Note: the PDK is modified. The flow below ran on IHP SG13G2 with a modified .lib file, in which the cells' delays, pin capacitances and power were randomly rescaled. The results are therefore not those of the original IHP SG13G2. The other PDK files (.lef, .gds, wire RC) are unchanged.

[config.mk]
export PLATFORM = ihp-sg13g2
export DESIGN_NAME = rs_mon
export DESIGN_NICKNAME = d
export VERILOG_FILES = /design/src/rtl/rs_mon.sv
export SDC_FILE = /design/constraint.sdc
export NUM_CORES = 1
export LEC_CHECK = 0
export BUFFER_PORTS_ARGS = -buffer_cell sg13g2_buf_2
export CORE_AREA = 24 24 87 90
export DETAILED_ROUTE_END_ITERATION = 8
export DIE_AREA = 0 0 111 114
export LIB_FILES = /design/modified/sg13g2_stdcell_typ_1p20V_25C.lib
export SETUP_SLACK_MARGIN = 0.05
export SYNTH_ARGS = -nofsm -noshare
export SYNTH_HDL_FRONTEND = slang
export SYNTH_SLANG_ARGS = --single-unit
export TNS_END_PERCENT = 20
[constraint.sdc]
create_clock -name Cp -period 1.01 [get_ports Cp]
set_input_delay 0.202 -clock Cp [delete_from_list [all_inputs] [get_ports Cp]]
set_output_delay 0.202 -clock Cp [all_outputs]
set_load 0.005 [all_outputs]
[src/rtl/rs_mon.sv]
// RS flip-flop monitor: synchronizes a Q/_Q pair, validates it, and
// reports state, edge pulses, a rise counter and sticky fault flags.
module rs_mon (
    input  logic       Cp,
    input  logic       _CLR,
    input  logic       Q,
    input  logic       _Q,
    input  logic       CntClr,
    output logic       Qs,
    output logic       Rise,
    output logic       Fall,
    output logic [3:0] Cnt,
    output logic       Ovf,
    output logic       Fault
);

    typedef enum logic [1:0] {
        LOW  = 2'd0,
        HIGH = 2'd1,
        BAD  = 2'd2
    } state_e;

    logic [1:0] s1_q;
    logic [1:0] s2_q;
    state_e     state_q;
    state_e     state_d;
    logic       inv_p_q;
    logic       inv_p_d;
    logic       bv_q;
    logic       bv_d;
    logic       qs_q;
    logic       qs_d;
    logic       rise_q;
    logic       rise_d;
    logic       fall_q;
    logic       fall_d;
    logic       fault_q;
    logic       fault_d;
    logic [3:0] cnt_q;
    logic [3:0] cnt_d;
    logic       ovf_q;
    logic       ovf_d;

    logic vh;
    logic vl;
    logic inv;

    assign vh  = (s2_q == 2'b10);
    assign vl  = (s2_q == 2'b01);
    assign inv = ~(vh | vl);

    always_ff @(posedge Cp) begin
        if (!_CLR) begin
            s1_q <= 2'b01;
            s2_q <= 2'b01;
        end else begin
            s1_q <= {Q, _Q};
            s2_q <= s1_q;
        end
    end

    always_ff @(posedge Cp) begin
        if (!_CLR) begin
            state_q <= LOW;
            inv_p_q <= 1'b0;
            bv_q    <= 1'b0;
        end else begin
            state_q <= state_d;
            inv_p_q <= inv_p_d;
            bv_q    <= bv_d;
        end
    end

    // bv_q marks one valid pair already seen while in BAD
    always_comb begin
        state_d = state_q;
        inv_p_d = inv;
        bv_d    = 1'b0;
        case (state_q)
            LOW: begin
                if (vh)
                    state_d = HIGH;
                else if (inv && inv_p_q)
                    state_d = BAD;
            end
            HIGH: begin
                if (vl)
                    state_d = LOW;
                else if (inv && inv_p_q)
                    state_d = BAD;
            end
            BAD: begin
                if (!inv) begin
                    if (bv_q)
                        state_d = vh ? HIGH : LOW;
                    else
                        bv_d = 1'b1;
                end
            end
            default: state_d = LOW;
        endcase
    end

    always_comb begin
        rise_d  = (state_q == LOW) && vh;
        fall_d  = (state_q == HIGH) && vl;
        fault_d = fault_q
                | ((state_q != BAD) && (state_d == BAD));
        qs_d    = qs_q;
        if (state_d == HIGH)
            qs_d = 1'b1;
        else if (state_d == LOW)
            qs_d = 1'b0;
    end

    always_comb begin
        cnt_d = cnt_q;
        ovf_d = ovf_q;
        if (rise_d) begin
            cnt_d = cnt_q + 4'd1;
            if (cnt_q == 4'hf)
                ovf_d = 1'b1;
        end
        if (CntClr) begin
            cnt_d = {3'b000, rise_d};
            ovf_d = 1'b0;
        end
    end

    always_ff @(posedge Cp) begin
        if (!_CLR) begin
            qs_q    <= 1'b0;
            rise_q  <= 1'b0;
            fall_q  <= 1'b0;
            fault_q <= 1'b0;
            cnt_q   <= 4'd0;
            ovf_q   <= 1'b0;
        end else begin
            qs_q    <= qs_d;
            rise_q  <= rise_d;
            fall_q  <= fall_d;
            fault_q <= fault_d;
            cnt_q   <= cnt_d;
            ovf_q   <= ovf_d;
        end
    end

    assign Qs    = qs_q;
    assign Rise  = rise_q;
    assign Fall  = fall_q;
    assign Cnt   = cnt_q;
    assign Ovf   = ovf_q;
    assign Fault = fault_q;

endmodule

[ihp-sg13g2_excerpts/config.mk]
# From ihp-sg13g2/config.mk (excerpt)
# A value set with ?= is a default, which the design's own settings replace.
export DONT_USE_CELLS += \
sg13g2_lgcp_1 \
sg13g2_sighold \
sg13g2_slgcp_1 \
sg13g2_dfrbp_2
export MIN_ROUTING_LAYER    ?= Metal2
export MAX_ROUTING_LAYER    ?= Metal5
[ihp-sg13g2_excerpts/tech.lef]
# From ihp-sg13g2/lef/sg13g2_tech.lef (excerpt)
LAYER Metal1
  TYPE ROUTING ;
  DIRECTION HORIZONTAL ;
  PITCH 0.42 ;
  WIDTH 0.16 ;
END Metal1
LAYER Metal2
  TYPE ROUTING ;
  DIRECTION VERTICAL ;
  PITCH 0.48 ;
  WIDTH 0.20 ;
END Metal2
LAYER Metal3
  TYPE ROUTING ;
  DIRECTION HORIZONTAL ;
  PITCH 0.42 ;
  WIDTH 0.20 ;
END Metal3
LAYER Metal4
  TYPE ROUTING ;
  DIRECTION VERTICAL ;
  PITCH 0.48 ;
  WIDTH 0.20 ;
END Metal4
LAYER Metal5
  TYPE ROUTING ;
  DIRECTION HORIZONTAL ;
  PITCH 0.42 ;
  WIDTH 0.20 ;
END Metal5
# From ihp-sg13g2/lef/sg13g2_stdcell.lef (excerpt)
SITE CoreSite
  CLASS CORE ;
  SIZE 0.48 BY 3.78 ;
END CoreSite
[ihp-sg13g2_excerpts/setRC.tcl]
# From ihp-sg13g2/setRC.tcl (excerpt)
# kohm/um and pF/um, for estimates until the routed wires are extracted.
set_layer_rc -layer Metal2 -resistance 2.53519E-03 -capacitance 1.69121E-04
set_layer_rc -layer Metal3 -resistance 1.54329E-03 -capacitance 1.82832E-04
set_layer_rc -layer Metal4 -resistance 6.31424E-04 -capacitance 1.66454E-04
set_layer_rc -layer Metal5 -resistance 6.84051E-04 -capacitance 8.57431E-05
set_wire_rc -signal -resistance 2.07259E-03 -capacitance 1.73072E-04
set_wire_rc -clock -resistance 2.48603E-03 -capacitance 1.44812E-04
[ihp-sg13g2_excerpts/modified/cells.lib]
/* Modified .lib (not the original IHP SG13G2 values) */
/* Excerpt of the modified library that the flow read. Cells: for some kinds of gate, the type with
   the most instances after synthesis. It also covers part of the worst setup path after synthesis.
   Delay tables are given for some arcs of that path, cut to the rows and columns near its slews and
   loads. The other tables are samples, cut to their first index points. Everything else is left
   out. */
/* /design/modified/sg13g2_stdcell_typ_1p20V_25C.lib (modified) */
library (sg13g2_stdcell_typ_1p20V_25C) {
  delay_model : table_lookup;
  capacitive_load_unit (1,pf);
  leakage_power_unit : "1pW";
  time_unit : "1ns";
  voltage_unit : "1V";
  input_threshold_pct_fall : 50;
  input_threshold_pct_rise : 50;
  nom_voltage : 1.2;
  output_threshold_pct_fall : 50;
  output_threshold_pct_rise : 50;
  slew_lower_threshold_pct_fall : 20;
  slew_lower_threshold_pct_rise : 20;
  slew_upper_threshold_pct_fall : 80;
  slew_upper_threshold_pct_rise : 80;
  power_lut_template (POWER_7x7ds1) {
    variable_1 : input_transition_time;
    variable_2 : total_output_net_capacitance;
  }
  lu_table_template (TIMING_DELAY_7x7ds1) {
    variable_1 : input_net_transition;
    variable_2 : total_output_net_capacitance;
  }
  power_lut_template (passive_POWER_7x1ds1) {
    variable_1 : input_transition_time;
  }
  cell (sg13g2_a21oi_1) {
    area : 9.072;
    cell_leakage_power : 159.123;
    pin (Y) {
      direction : "output";
      function : "!((A1*A2)+B1)";
      timing () {
        related_pin : "A1";
        timing_sense : negative_unate;
        timing_type : combinational;
        cell_rise (TIMING_DELAY_7x7ds1) {
          index_1 ("0.0186, 0.0966, 0.174");
          index_2 ("0.001, 0.0234, 0.039");
          values ( \
            "0.0436265, 0.166194, 0.249924", \
            "0.0675625, 0.196381, 0.280506", \
            "0.080665, 0.22176, 0.306956" \
          );
        }
      }
    }
    pin (A1) {
      direction : "input";
      capacitance : 0.00247141;
    }
    pin (A2) {
      direction : "input";
      capacitance : 0.00250058;
    }
    pin (B1) {
      direction : "input";
      capacitance : 0.0023602;
    }
  }
  cell (sg13g2_and2_1) {
    area : 9.072;
    cell_leakage_power : 218.8;
    pin (X) {
      direction : "output";
      function : "(A*B)";
      timing () {
        related_pin : "A";
        timing_sense : positive_unate;
        timing_type : combinational;
        cell_rise (TIMING_DELAY_7x7ds1) {
          index_1 ("0.0186, 0.0966");
          index_2 ("0.001, 0.0234, 0.039");
          values ( \
            "0.0649715, 0.13238, 0.175209", \
            "0.0965175, 0.16488, 0.207635" \
          );
        }
      }
    }
    pin (A) {
      direction : "input";
      capacitance : 0.00259341;
    }
    pin (B) {
      direction : "input";
      capacitance : 0.00258684;
    }
  }
  cell (sg13g2_dfrbpq_1) {
    area : 48.9888;
    cell_leakage_power : 719.828;
    pin (Q) {
      direction : "output";
      function : "IQ";
      timing () {
        related_pin : "CLK";
        timing_sense : non_unate;
        timing_type : rising_edge;
        cell_rise (TIMING_DELAY_7x7ds1) {
          index_1 ("0.0186, 0.0966");
          index_2 ("0.001, 0.0234, 0.039");
          values ( \
            "0.211021, 0.299101, 0.357577", \
            "0.261742, 0.350598, 0.409231" \
          );
        }
      }
    }
    pin (CLK) {
      direction : "input";
      capacitance : 0.00249271;
      internal_power () {
        rise_power (passive_POWER_7x1ds1) {
          index_1 ("0.0186, 0.0966, 0.174");
          values ( \
            "0.00706995, 0.00682272, 0.00683962" \
          );
        }
      }
    }
    pin (D) {
      direction : "input";
      capacitance : 0.00127766;
    }
    pin (RESET_B) {
      direction : "input";
      capacitance : 0.00457799;
    }
    ff (IQ,IQN) {
      clear : "RESET_B'";
      clocked_on : "CLK";
      next_state : "D";
    }
  }
  cell (sg13g2_inv_1) {
    area : 5.4432;
    cell_leakage_power : 108.996;
    pin (Y) {
      direction : "output";
      function : "!(A)";
      timing () {
        related_pin : "A";
        timing_sense : negative_unate;
        timing_type : combinational;
        cell_rise (TIMING_DELAY_7x7ds1) {
          index_1 ("0.0186, 0.0966, 0.174");
          index_2 ("0.001, 0.0234, 0.039");
          values ( \
            "0.0189195, 0.0781051, 0.117886", \
            "0.0366467, 0.117189, 0.158555", \
            "0.0455026, 0.148148, 0.194338" \
          );
        }
      }
    }
    pin (A) {
      direction : "input";
      capacitance : 0.00321154;
    }
  }
  cell (sg13g2_nand2b_1) {
    area : 9.072;
    cell_leakage_power : 286.818;
    pin (Y) {
      direction : "output";
      function : "!(!A_N*B)";
      internal_power () {
        related_pin : "B";
        rise_power (POWER_7x7ds1) {
          index_1 ("0.0186, 0.0966");
          index_2 ("0.001, 0.0234, 0.039");
          values ( \
            "0.00136484, 0.00146713, 0.00144963", \
            "0.0012682, 0.00137901, 0.00139515" \
          );
        }
      }
    }
    pin (A_N) {
      direction : "input";
      capacitance : 0.00233187;
    }
    pin (B) {
      direction : "input";
      capacitance : 0.00314638;
    }
  }
  cell (sg13g2_nand4_1) {
    area : 10.8864;
    pin (Y) {
      direction : "output";
      function : "!(A*B*C*D)";
      timing () {
        related_pin : "C";
        timing_sense : negative_unate;
        timing_type : combinational;
        cell_fall (TIMING_DELAY_7x7ds1) {
          index_1 ("0.0186, 0.0966");
          index_2 ("0.001, 0.0234");
          values ( \
            "0.0712707, 0.231403", \
            "0.094356, 0.258392" \
          );
        }
      }
    }
    pin (A) {
      direction : "input";
      capacitance : 0.00298587;
    }
    pin (B) {
      direction : "input";
      capacitance : 0.00313075;
    }
    pin (C) {
      direction : "input";
      capacitance : 0.00315023;
    }
    pin (D) {
      direction : "input";
      capacitance : 0.00311931;
    }
  }
  cell (sg13g2_nor2_1) {
    area : 7.2576;
    cell_leakage_power : 165.847;
    pin (Y) {
      direction : "output";
      function : "!(A+B)";
      internal_power () {
        related_pin : "B";
        rise_power (POWER_7x7ds1) {
          index_1 ("0.0186, 0.0966, 0.174");
          index_2 ("0.001, 0.0234");
          values ( \
            "0.00210409, 0.00249764", \
            "0.00202551, 0.00225905", \
            "0.00217066, 0.00223821" \
          );
        }
      }
    }
    pin (A) {
      direction : "input";
      capacitance : 0.00255417;
    }
    pin (B) {
      direction : "input";
      capacitance : 0.00245201;
    }
  }
  cell (sg13g2_nor2b_1) {
    area : 9.072;
    pin (Y) {
      direction : "output";
      function : "!(A+!B_N)";
      timing () {
        related_pin : "B_N";
        timing_sense : positive_unate;
        timing_type : combinational;
        cell_rise (TIMING_DELAY_7x7ds1) {
          index_1 ("0.0186, 0.0966");
          index_2 ("0.001, 0.0234");
          values ( \
            "0.0575125, 0.162559", \
            "0.0843432, 0.189588" \
          );
        }
      }
    }
    pin (A) {
      direction : "input";
      capacitance : 0.00245572;
    }
    pin (B_N) {
      direction : "input";
      capacitance : 0.00190338;
    }
  }
  cell (sg13g2_nor2b_2) {
    area : 12.7008;
    pin (Y) {
      direction : "output";
      function : "!(A+!B_N)";
      timing () {
        related_pin : "B_N";
        timing_sense : positive_unate;
        timing_type : combinational;
        cell_rise (TIMING_DELAY_7x7ds1) {
          index_1 ("0.0186, 0.0966, 0.174");
          index_2 ("0.001, 0.0468");
          values ( \
            "0.0628458, 0.171186", \
            "0.0932672, 0.201702", \
            "0.113464, 0.222533" \
          );
        }
      }
    }
    pin (A) {
      direction : "input";
      capacitance : 0.00476419;
    }
    pin (B_N) {
      direction : "input";
      capacitance : 0.00225159;
    }
  }
  cell (sg13g2_o21ai_1) {
    area : 9.072;
    cell_leakage_power : 288.739;
    pin (Y) {
      direction : "output";
      function : "!((A1+A2)*B1)";
      timing () {
        related_pin : "A2";
        timing_sense : negative_unate;
        timing_type : combinational;
        cell_rise (TIMING_DELAY_7x7ds1) {
          index_1 ("0.0966, 0.174");
          index_2 ("0.001, 0.0234");
          values ( \
            "0.105477, 0.30239", \
            "0.13025, 0.344154" \
          );
        }
      }
    }
    pin (A1) {
      direction : "input";
      capacitance : 0.00262981;
    }
    pin (A2) {
      direction : "input";
      capacitance : 0.00260567;
    }
    pin (B1) {
      direction : "input";
      capacitance : 0.00250351;
    }
  }
  cell (sg13g2_tiehi) {
    area : 7.2576;
    cell_leakage_power : 85.3572;
    pin (L_HI) {
      direction : "output";
      function : "1";
    }
  }
  cell (sg13g2_xor2_1) {
    area : 14.5152;
    cell_leakage_power : 365.938;
    pin (X) {
      direction : "output";
      function : "(A^B)";
      timing () {
        related_pin : "A";
        timing_sense : non_unate;
        timing_type : combinational;
        cell_rise (TIMING_DELAY_7x7ds1) {
          index_1 ("0.0186, 0.0966");
          index_2 ("0.001, 0.0234");
          values ( \
            "0.0681224, 0.221174", \
            "0.101314, 0.25957" \
          );
        }
      }
    }
    pin (A) {
      direction : "input";
      capacitance : 0.00488348;
    }
    pin (B) {
      direction : "input";
      capacitance : 0.00436527;
    }
  }
}
Results with the modified .lib:
# [Word-level counts from Yosys, hierarchy flattened]
# Cells that the tools add are included.
[op_classes] add_sub_neg=1 n_eq_ne=8 muxes=12 n_bitwise=4 n_reduce_logical=11
[op_table] operator="2-bit two-way mux" n=5
[op_table] operator="2-bit by 1-bit equality test with 1-bit output (second input constant)" n=3
[op_table] operator="2-bit equality test (second input constant)" n=3
[op_table] operator="1-bit two-way mux" n=6
[op_table] operator="2-bit one-hot mux with 3 select lines" n=1
[op_table] operator="4-bit by 1-bit adder with 4-bit output (second input constant)" n=1
[op_table] operator="4-bit equality test (second input constant)" n=1
[op_table] operator="1-bit logical AND" n=4
[op_table] operator="2-bit logical NOT" n=2
[op_table] operator="2-bit nonzero test" n=2
[op_table] operator="3-bit AND reduction" n=1
[op_table] operator="2-bit != test (second input constant)" n=1
[op_table] operator="1-bit NOT" n=2
[op_table] operator="1-bit OR" n=2
[op_table] operator="2-bit AND reduction" n=1
[op_table] operator="2-bit OR reduction" n=1
[totals] regBits=17 out_inout_bits=9 word_cells=48

# [Depth between registers and ports, before layout]
[logic_depth] word_depth=10 depth_mapped=4 ltp_nobuf=4

# [Worst setup path after synthesis]
# OpenSTA, ideal clock, no wires.
[synth_timing] kind="register -> register" from="reg s2_q[1]" to="reg ovf_q (netlist: Ovf)" setup_ns=0.161 arrival_time_ns=0.693 setup_slack_ns=0.156 stages_incl_launch_ff=5 path_buffers=0 path_cell_list="dfrbpq_1 nor2b_2 nand4_1 o21ai_1 nor2b_1"
[synth_via] elab_chain_len=3
[synth_rtl] element="start: declaration" line_no="24" rtl="logic [1:0] s2_q;"
[synth_rtl] element="start signal: assignment" line_no="58" rtl="s2_q <= s1_q;"
[synth_rtl] element="2-bit equality test" line_no="48" rtl="assign vh = (s2_q == 2'b10);"
[synth_rtl] element="1-bit logical AND" line_no="105" rtl="rise_d = (state_q == LOW) && vh;"
[synth_rtl] element="2-bit AND reduction (no source line)"
[synth_rtl] element="end signal: assignment" line_no="144" rtl="ovf_q <= ovf_d;"
[synth_rtl] element="end: declaration" line_no="41" rtl="logic ovf_q;"
# Every way passes these cells.
# A chain may end at the register's enable or synchronous reset.

# [Worst setup path after layout]
[layout_timing] from="reg cnt_q[1] (netlist: Cnt[1])" to="out Cnt[1]"
[layout_rtl] element="start: declaration" line_no="39" rtl="logic [3:0] cnt_q;"
[layout_rtl] element="start signal: assignment" line_no="143" rtl="cnt_q <= cnt_d;"
[layout_rtl] element="end: declaration" line_no="12" rtl="output logic [3:0] Cnt,"
# No word-level cell between the ends.

# [Use of the excerpt's cells after synthesis]
[synth_cells_by_type] lib_cell="dfrbpq_1" n=17 area_um2=832.8
[synth_cells_by_type] lib_cell="nor2_1" n=9 area_um2=65.3
[synth_cells_by_type] lib_cell="nand2b_1" n=7 area_um2=63.5
[synth_cells_by_type] lib_cell="inv_1" n=6 area_um2=32.7
[synth_cells_by_type] lib_cell="and2_1" n=4 area_um2=36.3
[synth_cells_by_type] lib_cell="o21ai_1" n=4 area_um2=36.3
[synth_cells_by_type] lib_cell="xor2_1" n=3 area_um2=43.5
[synth_cells_by_type] lib_cell="nand4_1" n=2 area_um2=21.8
[synth_cells_by_type] lib_cell="a21oi_1" n=2 area_um2=18.1
[synth_cells_by_type] lib_cell="nor2b_2" n=1 area_um2=12.7
[synth_cells_by_type] lib_cell="nor2b_1" n=1 area_um2=9.1
[synth_cells_by_type] lib_cell="tiehi" n=1 area_um2=7.3
[synth_cells_by_type] lib_cell="other types (7)" n=11 area_um2=121.6
[synth_cells_by_type] lib_cell="all cells" n=68 area_um2=1300.9

# [Slew, load and delay along the worst setup path after synthesis]
# OpenSTA, ideal clock, no wires.
[synth_launch] kind="register -> register" launch_clock_arrival_ns=0.0000
[synth_arcs] lib_cell="dfrbpq_1" pins="CLK to Q" edges="rise to rise" in_slew_ns=0.0000 load_pF=0.0123 arc_delay_ns=0.2433
[synth_arcs] lib_cell="nor2b_2" pins="B_N to Y" edges="rise to rise" in_slew_ns=0.0818 load_pF=0.0154 arc_delay_ns=0.1215
[synth_arcs] lib_cell="nand4_1" pins="C to Y" edges="rise to fall" in_slew_ns=0.0710 load_pF=0.0068 arc_delay_ns=0.1287
[synth_arcs] lib_cell="o21ai_1" pins="A2 to Y" edges="fall to rise" in_slew_ns=0.1096 load_pF=0.0019 arc_delay_ns=0.1179
[synth_arcs] lib_cell="nor2b_1" pins="B_N to Y" edges="rise to rise" in_slew_ns=0.0840 load_pF=0.0013 arc_delay_ns=0.0813
[synth_capture] arrival_time_ns=0.6926 required_ns=0.8488 setup_slack_ns=0.1562

Results with the modified .lib:
==> results.txt <==
----------------------------------------------------
[Outcome]
  Status ... finished, final reports clean

[CTS]
  Number of buffers on the longest clock path ... 2
  Insertion delay of the later-clocked pin in the worst-skew pair ... 230 ps
  Max H-tree Level ... 2
  CTS clock-pin slew for the worst setup and hold paths ... 70 ps
  Sink Count ... 17
  TritonCTS clock tree ... built
  Root buffer cell ... buf_2
  Number of buffers inserted for hold repair after clock tree synthesis ... 0
  Number of buffers inserted during clock tree synthesis ... 5

[Detailed routing]
  Via count ... 494
  Drt drc ... 0
  Final WL ... 1876 microns
  Metal4 WL post-DR ... 0 microns
  Number of nets with antenna violations after detailed routing ... 0
  Number of DRC violations after detailed-routing iteration 0 ... 33
  Wire length on Metal3 ... 795 microns
  Vias/cell ... 4.532
  Routed length on Metal2 ... 1081 microns
  DR pass1 iterations ... 4
  Avg WL per Cell ... 17.21 microns

[Layout]
  Antenna Cells ... 0
  Area growth from synthesis to final layout ... 27.48%
  Multi-input gate area ... 428.2 sq um
  Fin area ... 0.001658 sq mm
  Nets ... 113
  Share of the core filled with cells ... 0.4361
  Sequential cell area in the final layout ... 838.3 sq um
  Fillers ... 245
  Proportion of layout cells with a drive suffix above 1 ... 0.2477

[Global routing]
  Largest net degree at the start of global routing ... 7
  Total congestion overflow ... 0
  Global-route wire length before repair ... 2836 microns
  Vias in the first global route ... 478
  Antenna violations before repair ... 0
  Global-route usage over all layers ... 0.02243

[Yosys]
  Number of storage elements in the synthesis netlist ... 17
  Dominant cell type by area after synthesis ... dfrbpq_1
  Avg Cell Area, Syn ... 19.13 sq um
  Number of distinct standard cells referenced by the synthesized netlist ... 19
  Top post-synthesis cells by area ... dfrbpq_1 (64%), nor2_1 (5.0%), nand2b_1 (4.9%)
  Gate Count Post-Synth ... 68
  Yosys warnings ... 1
  Portion of synthesized cell area occupied by the leading cell type ... 0.6402
  Netlist area before placement ... 0.001301 sq mm
  Portion of the post-synthesis area used by sequential elements ... 0.6402

[Pwr]
  Internal power of the cells ... 708.8 uW
  Register share of total power ... 0.672
  Leakage dissipation ... 0.2058 uW
  Power density normalized to cell area ... 528.0 mW/mm^2
  Reported net switching power ... 166.6 uW
  Max VDD drop ... 2.047 mV
  Tot Pwr ... 875.6 uW
  Clock share of power ... 0.287
  Combinational power share ... 0.041
  Switching power as a share of total power ... 0.1902

[Worst setup path]
  Critical Path RT ... 810 ps
  Launch instance of the worst register-to-register path ... s2_q[1]
  Type of the worst setup path ... register to output port
  Largest fanout on the critical path ... 3
  Endpoint of the most critical setup path ... Cnt[1]
  Worst EP arrival ... 720 ps
  Critical path launch point ... Cnt[1]
  Reg2Reg Capture Point ... Ovf
  Number of cells on the worst reg-to-reg path ... 4
  Critical Path Start Type ... register
  Category of the worst setup path capture point ... output port
  Reg-to-reg slack, setup ... 90 ps

[Timing]
  Timing-limited maximum frequency ... 1081 MHz
  Clock Skew ... 4.380 ps
  Period minus WS final ... 924.8 ps
  Total setup violations reported at the end of the flow ... 0
  Count of final max-slew check failures ... 0
  Post-route fraction of the period consumed by the critical path ... 0.9156
  Worst-Margin Slew ... 160.6 ps
  Hold Violations, Final ... 0
  Number of max-fanout violations in the final report ... 0
  Setup repair after global routing missed its margin ... yes
  Worst slew margin relative to its limit ... 0.9360

[Worst hold path]
  Worst Hold Class ... input pin to register

[Die]
  Standard-cell rows ... 16
  Height of the die ... 114 microns
  Initial core utilization ... 0.3421
  Number of primary I/O pins ... 14
  Area of the core region ... 0.003803 sq mm
  Die area ... 0.01265 sq mm
  Chip width ... 111 microns
  Inserted tap cell count ... 0

[Placed design]
  Port buffer count ... 13
  Half-perimeter wire length after placement ... 1418 microns
  Last weighted congestion value of the routability-driven placer ... 0.4781
  Cell area after placement ... 0.001550 sq mm

[Run]
  Number of violations of the max-capacitance limit ... 0

----------------------------------------------------
[layout by cell type (no fill, tap or decap), types with 2 or more instances in the layout]
master and count:
buf_2 21, tiehi 17, dfrbpq_1 14, nor2_1 9, nand2b_1 7, inv_1 6
and2_1 4, o21ai_1 4, dfrbpq_2 3, nand2_1 3, xor2_1 3, buf_1 3
and3_1 2, nand4_1 2, a21oi_1 2, xnor2_1 2
[metrics by stage]
stage	hold WS, ps	cells	setup slack, ps	TNS, ps
2_1_floorplan	283.8	84	156.1	0
3_3_place_gp	317.9	99	88.65	0
3_5_place_dp	322.0	99	88.24	0
4_1_cts	119.1	107	56.94	0
5_1_grt	103.8	109	-20.34	-20.34
6_report	133.6	109	85.21	0
[worst min path at each step]
| stage | start | end | slack (ps) | cells past startpoint |
|---|---|---|---|---|
| global route | _Q | s1_q[0] | 100 | 2 |
| detailed placement | s1_q[0] | s2_q[0] | 320 | 1 |
| finish | _Q | s1_q[0] | 130 | 2 |
| global placement | s1_q[1] | s2_q[1] | 320 | 1 |
| floorplan | _CLR | s1_q[0] | 280 | 1 |
| CTS | _Q | s1_q[0] | 120 | 2 |
[final cells by class]
| cell class | count | share of cell area |
|---|---|---|
| sequential | 17 | 0.5055 |
| timing repair buffer | 17 | 0.09847 |
| multi-input combinational | 44 | 0.2582 |
| clock buffer | 8 | 0.04376 |
| inverter | 6 | 0.01969 |
| tie | 17 | 0.07440 |
[power groups by stage]
stage | clock network, uW | logic (uW) | registers (uW)
6_report | 252 | 35.6 | 588
5_1_grt | 293 | 42.2 | 587
4_1_cts | 265 | 34.0 | 587
3_5_place_dp | 0 | 33.8 | 598
3_3_place_gp | 0 | 33.2 | 598
2_1_floorplan | 0 | 21.5 | 597
[timing repair]
action / in CTS / in global routing
endpoints found under the setup margin: 1 / 8
resized for setup: 1 / 4
hold endpoints to repair: 0 / 0
pin swaps: 0 / 3
setup buffers: 0 / 2
[worst max-delay path, stage by stage, from the launching register on]
cell,delay [ps]
dfrbpq_1,260
buf_2,120
buf_8,100
[flip-flops by register name (all words and copies together) (netlist names)]
register  cells
Cnt           4
Fall          1
Fault         1
Ovf           1
Qs            1
Rise          1
bv_q          1
inv_p_q       1
s1_q          2
s2_q          2
state_q       2
[logic make-up (layout without fill, tap and decap cells)]
| kind of cell | Yosys count | after routing | synth area share |
|---|---|---|---|
| simple gates | 32 | 32 | 0.2204 |
| compound gates | 7 | 7 | 0.05300 |
| other cells | 1 | 17 | 0.005579 |
| xor+xnor | 5 | 5 | 0.05579 |
| flops | 17 | 17 | 0.6402 |
| buf+inv | 6 | 31 | 0.02510 |
[metal layers]
| layer | part of all wire | GRT usage |
|---|---|---|
| Metal2 | 0.58 | 0.05515 |
| Metal3 | 0.42 | 0.03694 |
| Metal4 | 0 | 0 |
| Metal5 | 0 | 0 |
[cells in the mapped netlist]
cell type  instances
nor2b_2            1
a221oi_1           1
and2_1             4
nand4_1            2
nor2b_1            1
nor2_1             9
inv_1              6
nor4_1             1
xor2_1             3
o21ai_1            4
and3_1             2
dfrbpq_1          17
nand2_1            3
xnor2_1            2
nand3_1            1
nor2_2             1
tiehi              1
a21oi_1            2
nand2b_1           7
Note: power is estimated with default switching activity, not from simulation.
